### src/rtl/i2c_eeprom_slave_if.sv
// Bus bundle between an I2C EEPROM target and its environment: line levels,
// write protect, SDA drive enable and the memory-commit / pointer observation taps.
interface i2c_eeprom_slave_if #(
  parameter int unsigned MEM_AW = 8
);
  logic              scl_in;
  logic              sda_in;
  logic              wp_pin;
  logic              sda_oen;
  logic              busy;
  logic              mem_wr;
  logic [MEM_AW-1:0] mem_wr_addr;
  logic [7:0]        mem_wr_data;
  logic [MEM_AW-1:0] addr_ptr;

  modport slave (
    input  scl_in, sda_in, wp_pin,
    output sda_oen, busy, mem_wr, mem_wr_addr, mem_wr_data, addr_ptr
  );

  modport master (
    output scl_in, sda_in, wp_pin,
    input  sda_oen, busy, mem_wr, mem_wr_addr, mem_wr_data, addr_ptr
  );
endinterface

### src/rtl/i2c_eeprom_slave.sv
// 24Cxx-style I2C EEPROM target with 16-bit word addressing, page-wrapped writes,
// sequential reads and a write-cycle busy window that NACKs the device address.
module i2c_eeprom_slave #(
  parameter logic [6:0]  DEV_ADDR   = 7'b1010111,
  parameter int unsigned MEM_AW     = 8,
  parameter int unsigned PAGE_AW    = 5,
  parameter int unsigned TWR_CYCLES = 50000
) (
  input  logic              clk,
  input  logic              rst,
  i2c_eeprom_slave_if.slave bus
);

  localparam int unsigned       CntW     = $clog2(TWR_CYCLES + 1);
  localparam logic [MEM_AW-1:0] PageMask = MEM_AW'((64'd1 << PAGE_AW) - 64'd1);

  typedef enum logic [2:0] {StIdle, StDev, StWah, StWal, StWd, StRd} state_e;

  state_e            r_state;
  state_e            r_next;
  logic [1:0]        r_scl_sync;
  logic [1:0]        r_sda_sync;
  logic              r_scl_d;
  logic              r_sda_d;
  logic [3:0]        r_bit_cnt;
  logic [7:0]        r_shift;
  logic [7:0]        r_addr_hi;
  logic              r_pending;
  logic              r_busy;
  logic [CntW-1:0]   r_busy_cnt;
  logic              r_sda_oen;
  logic              r_mem_wr;
  logic [MEM_AW-1:0] r_mem_wr_addr;
  logic [7:0]        r_mem_wr_data;
  logic [MEM_AW-1:0] r_addr_ptr;
  logic [7:0]        r_mem [2**MEM_AW];

  logic              w_scl;
  logic              w_sda;
  logic              w_scl_rise;
  logic              w_scl_fall;
  logic              w_start;
  logic              w_stop;
  logic [7:0]        w_byte;
  logic [7:0]        w_rd_byte;
  logic [MEM_AW-1:0] w_ptr_page_inc;

  assign w_scl      = r_scl_sync[1];
  assign w_sda      = r_sda_sync[1];
  assign w_scl_rise = w_scl & ~r_scl_d;
  assign w_scl_fall = ~w_scl & r_scl_d;
  // SCL held high across both samples isolates data-line transitions as bus conditions
  assign w_start    = w_scl & r_scl_d & r_sda_d & ~w_sda;
  assign w_stop     = w_scl & r_scl_d & ~r_sda_d & w_sda;
  assign w_byte     = {r_shift[6:0], w_sda};
  assign w_rd_byte  = r_mem[r_addr_ptr];
  // Only the in-page offset advances; the page base stays put
  assign w_ptr_page_inc = (r_addr_ptr & ~PageMask) | ((r_addr_ptr + MEM_AW'(1)) & PageMask);

  assign bus.sda_oen     = r_sda_oen;
  assign bus.busy        = r_busy;
  assign bus.mem_wr      = r_mem_wr;
  assign bus.mem_wr_addr = r_mem_wr_addr;
  assign bus.mem_wr_data = r_mem_wr_data;
  assign bus.addr_ptr    = r_addr_ptr;

  // Protocol FSM: synchronizers, bus conditions, byte shifting, ACK slots, busy timer
  always_ff @(posedge clk) begin
    if (rst) begin
      r_state       <= StIdle;
      r_next        <= StIdle;
      r_scl_sync    <= 2'b11;
      r_sda_sync    <= 2'b11;
      r_scl_d       <= 1'b1;
      r_sda_d       <= 1'b1;
      r_bit_cnt     <= 4'd0;
      r_shift       <= 8'h00;
      r_addr_hi     <= 8'h00;
      r_pending     <= 1'b0;
      r_busy        <= 1'b0;
      r_busy_cnt    <= '0;
      r_sda_oen     <= 1'b1;
      r_mem_wr      <= 1'b0;
      r_mem_wr_addr <= '0;
      r_mem_wr_data <= 8'h00;
      r_addr_ptr    <= '0;
    end else begin
      r_scl_sync <= {r_scl_sync[0], bus.scl_in};
      r_sda_sync <= {r_sda_sync[0], bus.sda_in};
      r_scl_d    <= w_scl;
      r_sda_d    <= w_sda;
      r_mem_wr   <= 1'b0;

      if (r_busy) begin
        if (r_busy_cnt == '0) r_busy <= 1'b0;
        else                  r_busy_cnt <= r_busy_cnt - CntW'(1);
      end

      if (w_stop) begin
        r_state   <= StIdle;
        r_sda_oen <= 1'b1;
        if (r_pending) begin
          r_busy     <= 1'b1;
          r_busy_cnt <= CntW'(TWR_CYCLES - 1);
          r_pending  <= 1'b0;
        end
      end else if (w_start) begin
        // Repeated START abandons the write cycle; committed bytes stay committed
        r_state   <= StDev;
        r_bit_cnt <= 4'd0;
        r_sda_oen <= 1'b1;
        r_pending <= 1'b0;
      end else begin
        unique case (r_state)
          StIdle: ;
          StDev, StWah, StWal, StWd: begin
            if (w_scl_rise && r_bit_cnt < 4'd8) begin
              r_shift   <= w_byte;
              r_bit_cnt <= r_bit_cnt + 4'd1;
              if (r_bit_cnt == 4'd7) begin
                case (r_state)
                  StDev: begin
                    if (w_byte[7:1] == DEV_ADDR && !r_busy) r_next  <= w_byte[0] ? StRd : StWah;
                    else                                     r_state <= StIdle;
                  end
                  StWah: begin
                    r_addr_hi <= w_byte;
                    r_next    <= StWal;
                  end
                  StWal: begin
                    r_addr_ptr <= MEM_AW'({r_addr_hi, w_byte});
                    r_next     <= StWd;
                  end
                  StWd: begin
                    if (!bus.wp_pin) begin
                      r_mem_wr      <= 1'b1;
                      r_mem_wr_addr <= r_addr_ptr;
                      r_mem_wr_data <= w_byte;
                      r_pending     <= 1'b1;
                    end
                    r_addr_ptr <= w_ptr_page_inc;
                    r_next     <= StWd;
                  end
                  default: ;
                endcase
              end
            end else if (w_scl_fall && r_bit_cnt == 4'd8) begin
              r_sda_oen <= 1'b0;
              r_bit_cnt <= 4'd9;
            end else if (w_scl_fall && r_bit_cnt == 4'd9) begin
              r_sda_oen <= 1'b1;
              r_bit_cnt <= 4'd0;
              r_state   <= r_next;
              if (r_next == StRd) begin
                r_shift    <= w_rd_byte;
                r_sda_oen  <= w_rd_byte[7];
                r_addr_ptr <= r_addr_ptr + MEM_AW'(1);
              end
            end
          end
          StRd: begin
            if (w_scl_rise) begin
              if (r_bit_cnt < 4'd8) begin
                r_bit_cnt <= r_bit_cnt + 4'd1;
              end else if (r_bit_cnt == 4'd8) begin
                // Master ACK slot: NACK ends the read
                if (w_sda) r_state <= StIdle;
                else       r_bit_cnt <= 4'd9;
              end
            end else if (w_scl_fall) begin
              if (r_bit_cnt >= 4'd1 && r_bit_cnt <= 4'd7) begin
                r_shift   <= {r_shift[6:0], r_shift[7]};
                r_sda_oen <= r_shift[6];
              end else if (r_bit_cnt == 4'd8) begin
                r_sda_oen <= 1'b1;
              end else if (r_bit_cnt == 4'd9) begin
                r_shift    <= w_rd_byte;
                r_sda_oen  <= w_rd_byte[7];
                r_addr_ptr <= r_addr_ptr + MEM_AW'(1);
                r_bit_cnt  <= 4'd0;
              end
            end
          end
          default: r_state <= StIdle;
        endcase
      end
    end
  end

  // Memory array write port, fed by the registered commit pulse; contents survive reset
  always_ff @(posedge clk) begin
    if (r_mem_wr) r_mem[r_mem_wr_addr] <= r_mem_wr_data;
  end

endmodule

### src/flat_wrapper.sv
// flat-port wrapper written by rule: the top's interface ports become plain ports
module i2c_eeprom_slave_flat 
#(
  parameter logic [6:0]  DEV_ADDR   = 7'b1010111,
  parameter int unsigned MEM_AW     = 8,
  parameter int unsigned PAGE_AW    = 5,
  parameter int unsigned TWR_CYCLES = 50000
)
  (clk, rst, bus_scl_in, bus_sda_in, bus_wp_pin, bus_sda_oen, bus_busy, bus_mem_wr, bus_mem_wr_addr, bus_mem_wr_data, bus_addr_ptr);
  i2c_eeprom_slave_if #(.MEM_AW(MEM_AW)) bus_i ();
  input  logic clk;
  input  logic rst;
  input wire logic [$bits(bus_i.scl_in)-1:0] bus_scl_in;
  input wire logic [$bits(bus_i.sda_in)-1:0] bus_sda_in;
  input wire logic [$bits(bus_i.wp_pin)-1:0] bus_wp_pin;
  output wire logic [$bits(bus_i.sda_oen)-1:0] bus_sda_oen;
  output wire logic [$bits(bus_i.busy)-1:0] bus_busy;
  output wire logic [$bits(bus_i.mem_wr)-1:0] bus_mem_wr;
  output wire logic [$bits(bus_i.mem_wr_addr)-1:0] bus_mem_wr_addr;
  output wire logic [$bits(bus_i.mem_wr_data)-1:0] bus_mem_wr_data;
  output wire logic [$bits(bus_i.addr_ptr)-1:0] bus_addr_ptr;
  assign bus_i.scl_in = bus_scl_in;
  assign bus_i.sda_in = bus_sda_in;
  assign bus_i.wp_pin = bus_wp_pin;
  assign bus_sda_oen = bus_i.sda_oen;
  assign bus_busy = bus_i.busy;
  assign bus_mem_wr = bus_i.mem_wr;
  assign bus_mem_wr_addr = bus_i.mem_wr_addr;
  assign bus_mem_wr_data = bus_i.mem_wr_data;
  assign bus_addr_ptr = bus_i.addr_ptr;
  i2c_eeprom_slave #(.DEV_ADDR(DEV_ADDR), .MEM_AW(MEM_AW), .PAGE_AW(PAGE_AW), .TWR_CYCLES(TWR_CYCLES)) u_core (.clk(clk), .rst(rst), .bus(bus_i));
endmodule
### config.mk
export PLATFORM = ihp-sg13g2
export DESIGN_NAME = i2c_eeprom_slave_flat
export DESIGN_NICKNAME = d
export VERILOG_FILES = /design/src/rtl/i2c_eeprom_slave_if.sv /design/src/rtl/i2c_eeprom_slave.sv /design/src/flat_wrapper.sv
export SDC_FILE = /design/constraint.sdc
export NUM_CORES = 2
export LEC_CHECK = 0
export BUFFER_PORTS_ARGS = -buffer_cell sg13g2_buf_4
export CORE_UTILIZATION = 55
export CTS_BUF_LIST = sg13g2_buf_8
export CTS_CLUSTER_SIZE = 6
export DETAILED_ROUTE_END_ITERATION = 6
export HOLD_SLACK_MARGIN = 0.03
export MAX_ROUTING_LAYER = Metal4
export PLACE_DENSITY = 0.74
export SLEW_MARGIN = 15
export SYNTH_ARGS = -nofsm -noshare
export SYNTH_HDL_FRONTEND = slang
export SYNTH_SLANG_ARGS = --single-unit
export TNS_END_PERCENT = 5
### constraint.sdc
create_clock -name clk -period 4.2 [get_ports clk]
set_clock_uncertainty 0.1 [all_clocks]
set_input_delay 0.21 -clock clk [delete_from_list [all_inputs] [get_ports clk]]
set_output_delay 0.21 -clock clk [all_outputs]
set_load 0.1 [all_outputs]
Yosys cells after proc, flatten, opt, wreduce, memory -nomap -nowiden:

Memory sizes are Yosys's and may differ from the RTL's. A register that Yosys moved wholly into a read port is not among the register bits.
Cells that the tools add are included.

* order comparisons: 3
* reduce and logical (&&, ||, !) cells: 25
* $add $sub $neg: 3
* multiplexer cells: 73
* equal/unequal tests: 49
* bitwise operators: 20

Operators with widths (count)
* 2-to-1 mux 8 bit: 21
* 2-to-1 mux 16 bit: 4
* 2-to-1 mux 4 bit: 12
* case mux 8 bit (2 select lines): 3
* 2-to-1 mux 3 bit: 12
* AND reduction 10 bit: 3
* inequality test 3 x 1 -> 1 bit (second input constant): 7
* case mux 3 bit (3 select lines): 2
* 2-to-1 mux 1 bit: 17
* zero test 16 bit: 1
* inequality test 4 x 1 -> 1 bit (second input constant): 4
* subtractor 16 x 1 -> 16 bit (second input constant): 1
* inequality test 2 x 1 -> 1 bit (second input constant): 7
* AND reduction 7 bit: 2
* AND reduction 13 bit: 1
* inequality test 3 bit (second input constant): 4
* inequality test 4 x 2 -> 1 bit (second input constant): 3
* inequality test 4 x 3 -> 1 bit (second input constant): 3
* inverter 1 bit: 12
* inequality test 2 bit (second input constant): 5
* inequality test 5 bit (second input constant): 2
* equality test 3 bit (second input constant): 3
* AND reduction 9 bit: 1
* adder 8 x 1 -> 8 bit (second input constant): 1
* other kinds (27): 42

* logic and storage cells: 191
* memories: 1
* memory bits (writable): 2048
* register bits: 68

Memories
* u_core.r_mem: depth 256, bits a word 8, rd ports 1, clocked after Yosys merged registers in 1, write ports 1, RTL line i2c_eeprom_slave.sv:36 `logic [7:0] r_mem [2**MEM_AW];`

Logic depth before layout (Yosys ltp):

* word-level depth: 9
* depth in mapped cells: 12
* mapped depth without buffers: 7

Least setup slack after synthesis:

OpenSTA, ideal clock, no wires.

* kind: register to register
* start point: register u_core.r_mem_wr_addr[2] (netlist: u_core.bus.mem_wr_addr[2])
* end point: memory u_core.r_mem[159][0]
* path slack: 2513 ps
* arrival: 1464 ps
* clock period less this slack: 1687 ps
* path buffers: 5
* cell stages (with the launch flop): 10
* data required time: 3978 ps
* path through: dfrbpq_1 > buf_2 > and3_1 > buf_1 > nand3_1 > buf_4 > buf_4 > nor2_1 > buf_2 > mux2_1

RTL lines
* start: declaration: RTL line i2c_eeprom_slave.sv:33 `logic [MEM_AW-1:0] r_mem_wr_addr;`
* start signal: assignment: RTL line i2c_eeprom_slave.sv:137 `r_mem_wr_addr <= r_addr_ptr;`
* end: declaration: RTL line i2c_eeprom_slave.sv:36

No word-level cell before the write port.

==> flow_metrics.env <==
export IMPL_status="finished with violations"
export IMPL_violations="max-fanout violations"
export IMPL_worstSetupPathType="flop to flop"
export IMPL_root_buffer="buf_8"
export IMPL_endpoint_kind="flop"
export IMPL_gp_congestion=0.6294
export IMPL_synthCells=6650
export IMPL_yosysWarningCount=1
export IMPL_die_w_um=613.9
export IMPL_wl_per_cell_um=40.62
export IMPL_antenna_found_initial=1
export IMPL_drtPass1Iterations=5
export IMPL_power_leakage_nw=9182
export IMPL_worst_pin_slew_ns=1.227
export IMPL_worstHoldPathType="flop to flop"
export IMPL_drcViolationCount=0
export IMPL_ant_nets=0
export IMPL_synth_area_leaders="dfrbpq_1 (56%), mux2_1 (21%), mux4_1 (12%), buf_2 (1.4%), buf_8 (1.2%)"
export IMPL_grt_use_total_pct=17.00
export IMPL_synth_top_area_share_pct=56.46
export IMPL_totalNegativeSetupSlack_ns=0
export IMPL_hpwl_mm=273.8
export IMPL_fanout_violations=2
export IMPL_path_clk_slew_ns=0.03
export IMPL_die_area_um2=376800
export IMPL_vias=58980
export IMPL_grt_overflow=0
export IMPL_cts_tree="done"
export IMPL_relSlewSlack_pct=51.08
export IMPL_grt_start_max_net_pins=17
export IMPL_finalHoldViolCount=0
export IMPL_grt_setup_unrepaired="false"
export IMPL_crit_arrival_ns=3.50
export IMPL_cts_sinks=2124
export IMPL_power_density_nw_per_um2=201.8
export IMPL_clock_path_buffers=4
export IMPL_vdd_drop_max_v=0.004110
export IMPL_start_kind="flop"
export IMPL_htreeDepth=6
export IMPL_placed_cells=8659
export IMPL_cap_violations=0
export IMPL_die_y_um=613.9
export IMPL_drt_iter0_markers=3127
export IMPL_cts_resized=0
export IMPL_slew_viol_final=0
export IMPL_ios=32
export IMPL_num_rows=152
export IMPL_synth_seq_cells=2124
export IMPL_core_area_um2=332300
export IMPL_yosysSeqAreaShare_pct=56.46
export IMPL_cts_setup_buffers=0
export IMPL_clock_latency_ns=0.54
export IMPL_synth_top_area_cell="dfrbpq_1"
export IMPL_grt_pass1_wl_mm=538.9
export IMPL_synth_cell_types=38
export IMPL_period_needed_ns=3.187
export IMPL_hold_buffers=9
export IMPL_period_share_pct=75.88
export IMPL_taps=0
export IMPL_nNetsFinal=9111
export IMPL_required_ns=4.51
export IMPL_netlist_area_um2=184300
export IMPL_drive_gt1_share_pct=6.469
export IMPL_finalSetupViolCount=0
export IMPL_cts_buffers_inserted=436
export IMPL_start_util_pct=55.46
export IMPL_layout_cells_non_filler=9142
export IMPL_critPathMaxFanout=8
export IMPL_viasPerCell=6.451
export IMPL_numPortBuffers=31
export IMPL_syn_area_per_cell_um2=27.71
export IMPL_clock_fmax_mhz=313.8
export IMPL_area_delta_synth_final_pct=11.84
export IMPL_routed_wl_mm=371.3
export IMPL_first_global_vias=63820
-- power breakdown --
group | total [mW] | switching, mW | internal [mW]
logic | 0.441 | 0.328 | 0.111
clock network | 13.8 | 5.63 | 8.13
registers | 27.4 | 0.00503 | 27.4
-- layout make-up --
type / count / area [um^2]
Timing Repair Buffer: 736 / 5861
Inverter: 28 / 161.5
Antenna cell: 6 / 32.66
Tie cell: 2124 / 15420
Clock inverter: 3 / 21.77
Fill cell: 14960 / 126200
Sequential cell: 2124 / 104100
Multi-Input combinational cell: 3656 / 69600
Clock buffer: 465 / 10970
-- placed cells by master (no fill, tap or decap), types with 5 or more instances in the layout --
cell type      instances
buf_2                 51
buf_4                 43
dfrbpq_1            2124
o21ai_1               58
inv_2                  5
nor2_2                10
tiehi               2124
buf_1                631
and3_1                14
a221oi_1              18
a21oi_1               74
dlygate4sd3_1          9
mux4_1               601
nand2b_1              31
inv_1                 25
or4_1                  6
nor2b_1               20
buf_8                467
and4_1                 5
nor2_1               272
or3_1                 10
a22oi_1               41
and2_1                29
nor4_1                12
nand4_1               21
nand2_1              195
nand3_1               34
antennanp              6
mux2_1              2126
a21o_1                 6
nor3_1                31
or2_1                 16
nand3b_1               6
nor3_2                 6
-- cells by family (layout without fill, tap and decap cells) --
group           Yosys count  in the layout  synth area share [%]
simple gates            722            722                 3.258
other cells               1           2130              0.003938
buf+inv                 869           1232                 5.770
compound gates          201            201                 1.106
mux                    2727           2727                 33.36
xor+xnor                  6              6               0.04726
flops                  2124           2124                 56.46
-- Yosys cell counts --
cell,count
nor3_2,6
nand2b_1,31
inv_2,5
mux2_1,2126
xor2_1,2
nand2_2,2
a21o_1,6
nor4_1,12
or4_1,6
o21ai_1,58
xnor2_1,4
or3_1,10
buf_2,285
and3_1,14
a22oi_1,41
nor3_1,31
nand3_1,34
inv_1,23
buf_1,291
nor2_1,272
nand2_1,195
buf_8,97
a21oi_1,74
nand4_1,21
buf_4,134
a21oi_2,4
dfrbpq_1,2124
nor2b_1,20
and2_1,29
nor2_2,10
or2_1,16
and4_1,5
nor2b_2,2
buf_16,34
nand3b_1,6
mux4_1,601
tiehi,1
a221oi_1,18
-- layer usage --
metal,GRT usage [%],wire (um)
Metal5,-,0
Metal4,0.3217,9960
Metal3,20.95,173300
Metal2,28.81,188100
-- through the flow --
step / cell area, um^2 / utilization (%) / hold slack (ns) / setup slack (ns) / power [mW]
6_report: 206100 / 62.02 / 0.1894 / 1.013 / 41.59
4_1_cts: 206100 / 62.01 / 0.1729 / 1.116 / 41.49
2_1_floorplan: 199700 / - / 0.1665 / 2.513 / 28.02
5_1_grt: 206100 / 62.01 / 0.1958 / 0.9833 / 42.38
3_3_place_gp: 194900 / 58.66 / 0.1772 / 1.099 / 28.03
3_5_place_dp: 194900 / 58.66 / 0.1840 / 1.134 / 28.03
-- worst paths after layout --
check                            start              endpoint  slack, ns  cells past startpoint
setup / recovery                  flop     u_core.r_shift[4]       1.01                     10
hold / removal    u_core.r_scl_sync[0]  u_core.r_scl_sync[1]       0.19                      1
setup reg to reg                  flop     u_core.r_shift[4]       1.01                     10
hold reg to reg   u_core.r_scl_sync[0]  u_core.r_scl_sync[1]       0.19                      1
-- sequential cells by signal, indices dropped and copies added (netlist names), named ones only --
signal and cells:
u_core.bus.addr_ptr 8, u_core.r_scl_d 1, u_core.r_shift 8, u_core.r_scl_sync 2, u_core.bus.sda_oen 1, u_core.r_sda_d 1, u_core.bus.mem_wr_data 8, u_core.r_pending 1
u_core.r_mem 2048, u_core.r_bit_cnt 4, u_core.bus.mem_wr 1, u_core.r_busy_cnt 16, u_core.r_sda_sync 2, u_core.r_state 3, u_core.bus.busy 1, u_core.r_next 3
u_core.bus.mem_wr_addr 8
-- worst max-delay path: stages, from the launching register on --
cell and delay [ns]:
dfrbpq_1 0.48, buf_8 0.22, buf_1 0.29, buf_1 0.42, mux4_1 0.33, mux4_1 0.25, nand2_1 0.09, nand4_1 0.47
and4_1 0.26, nand4_1 0.07, nand3_1 0.08
(Power assumes the default switching activity.)
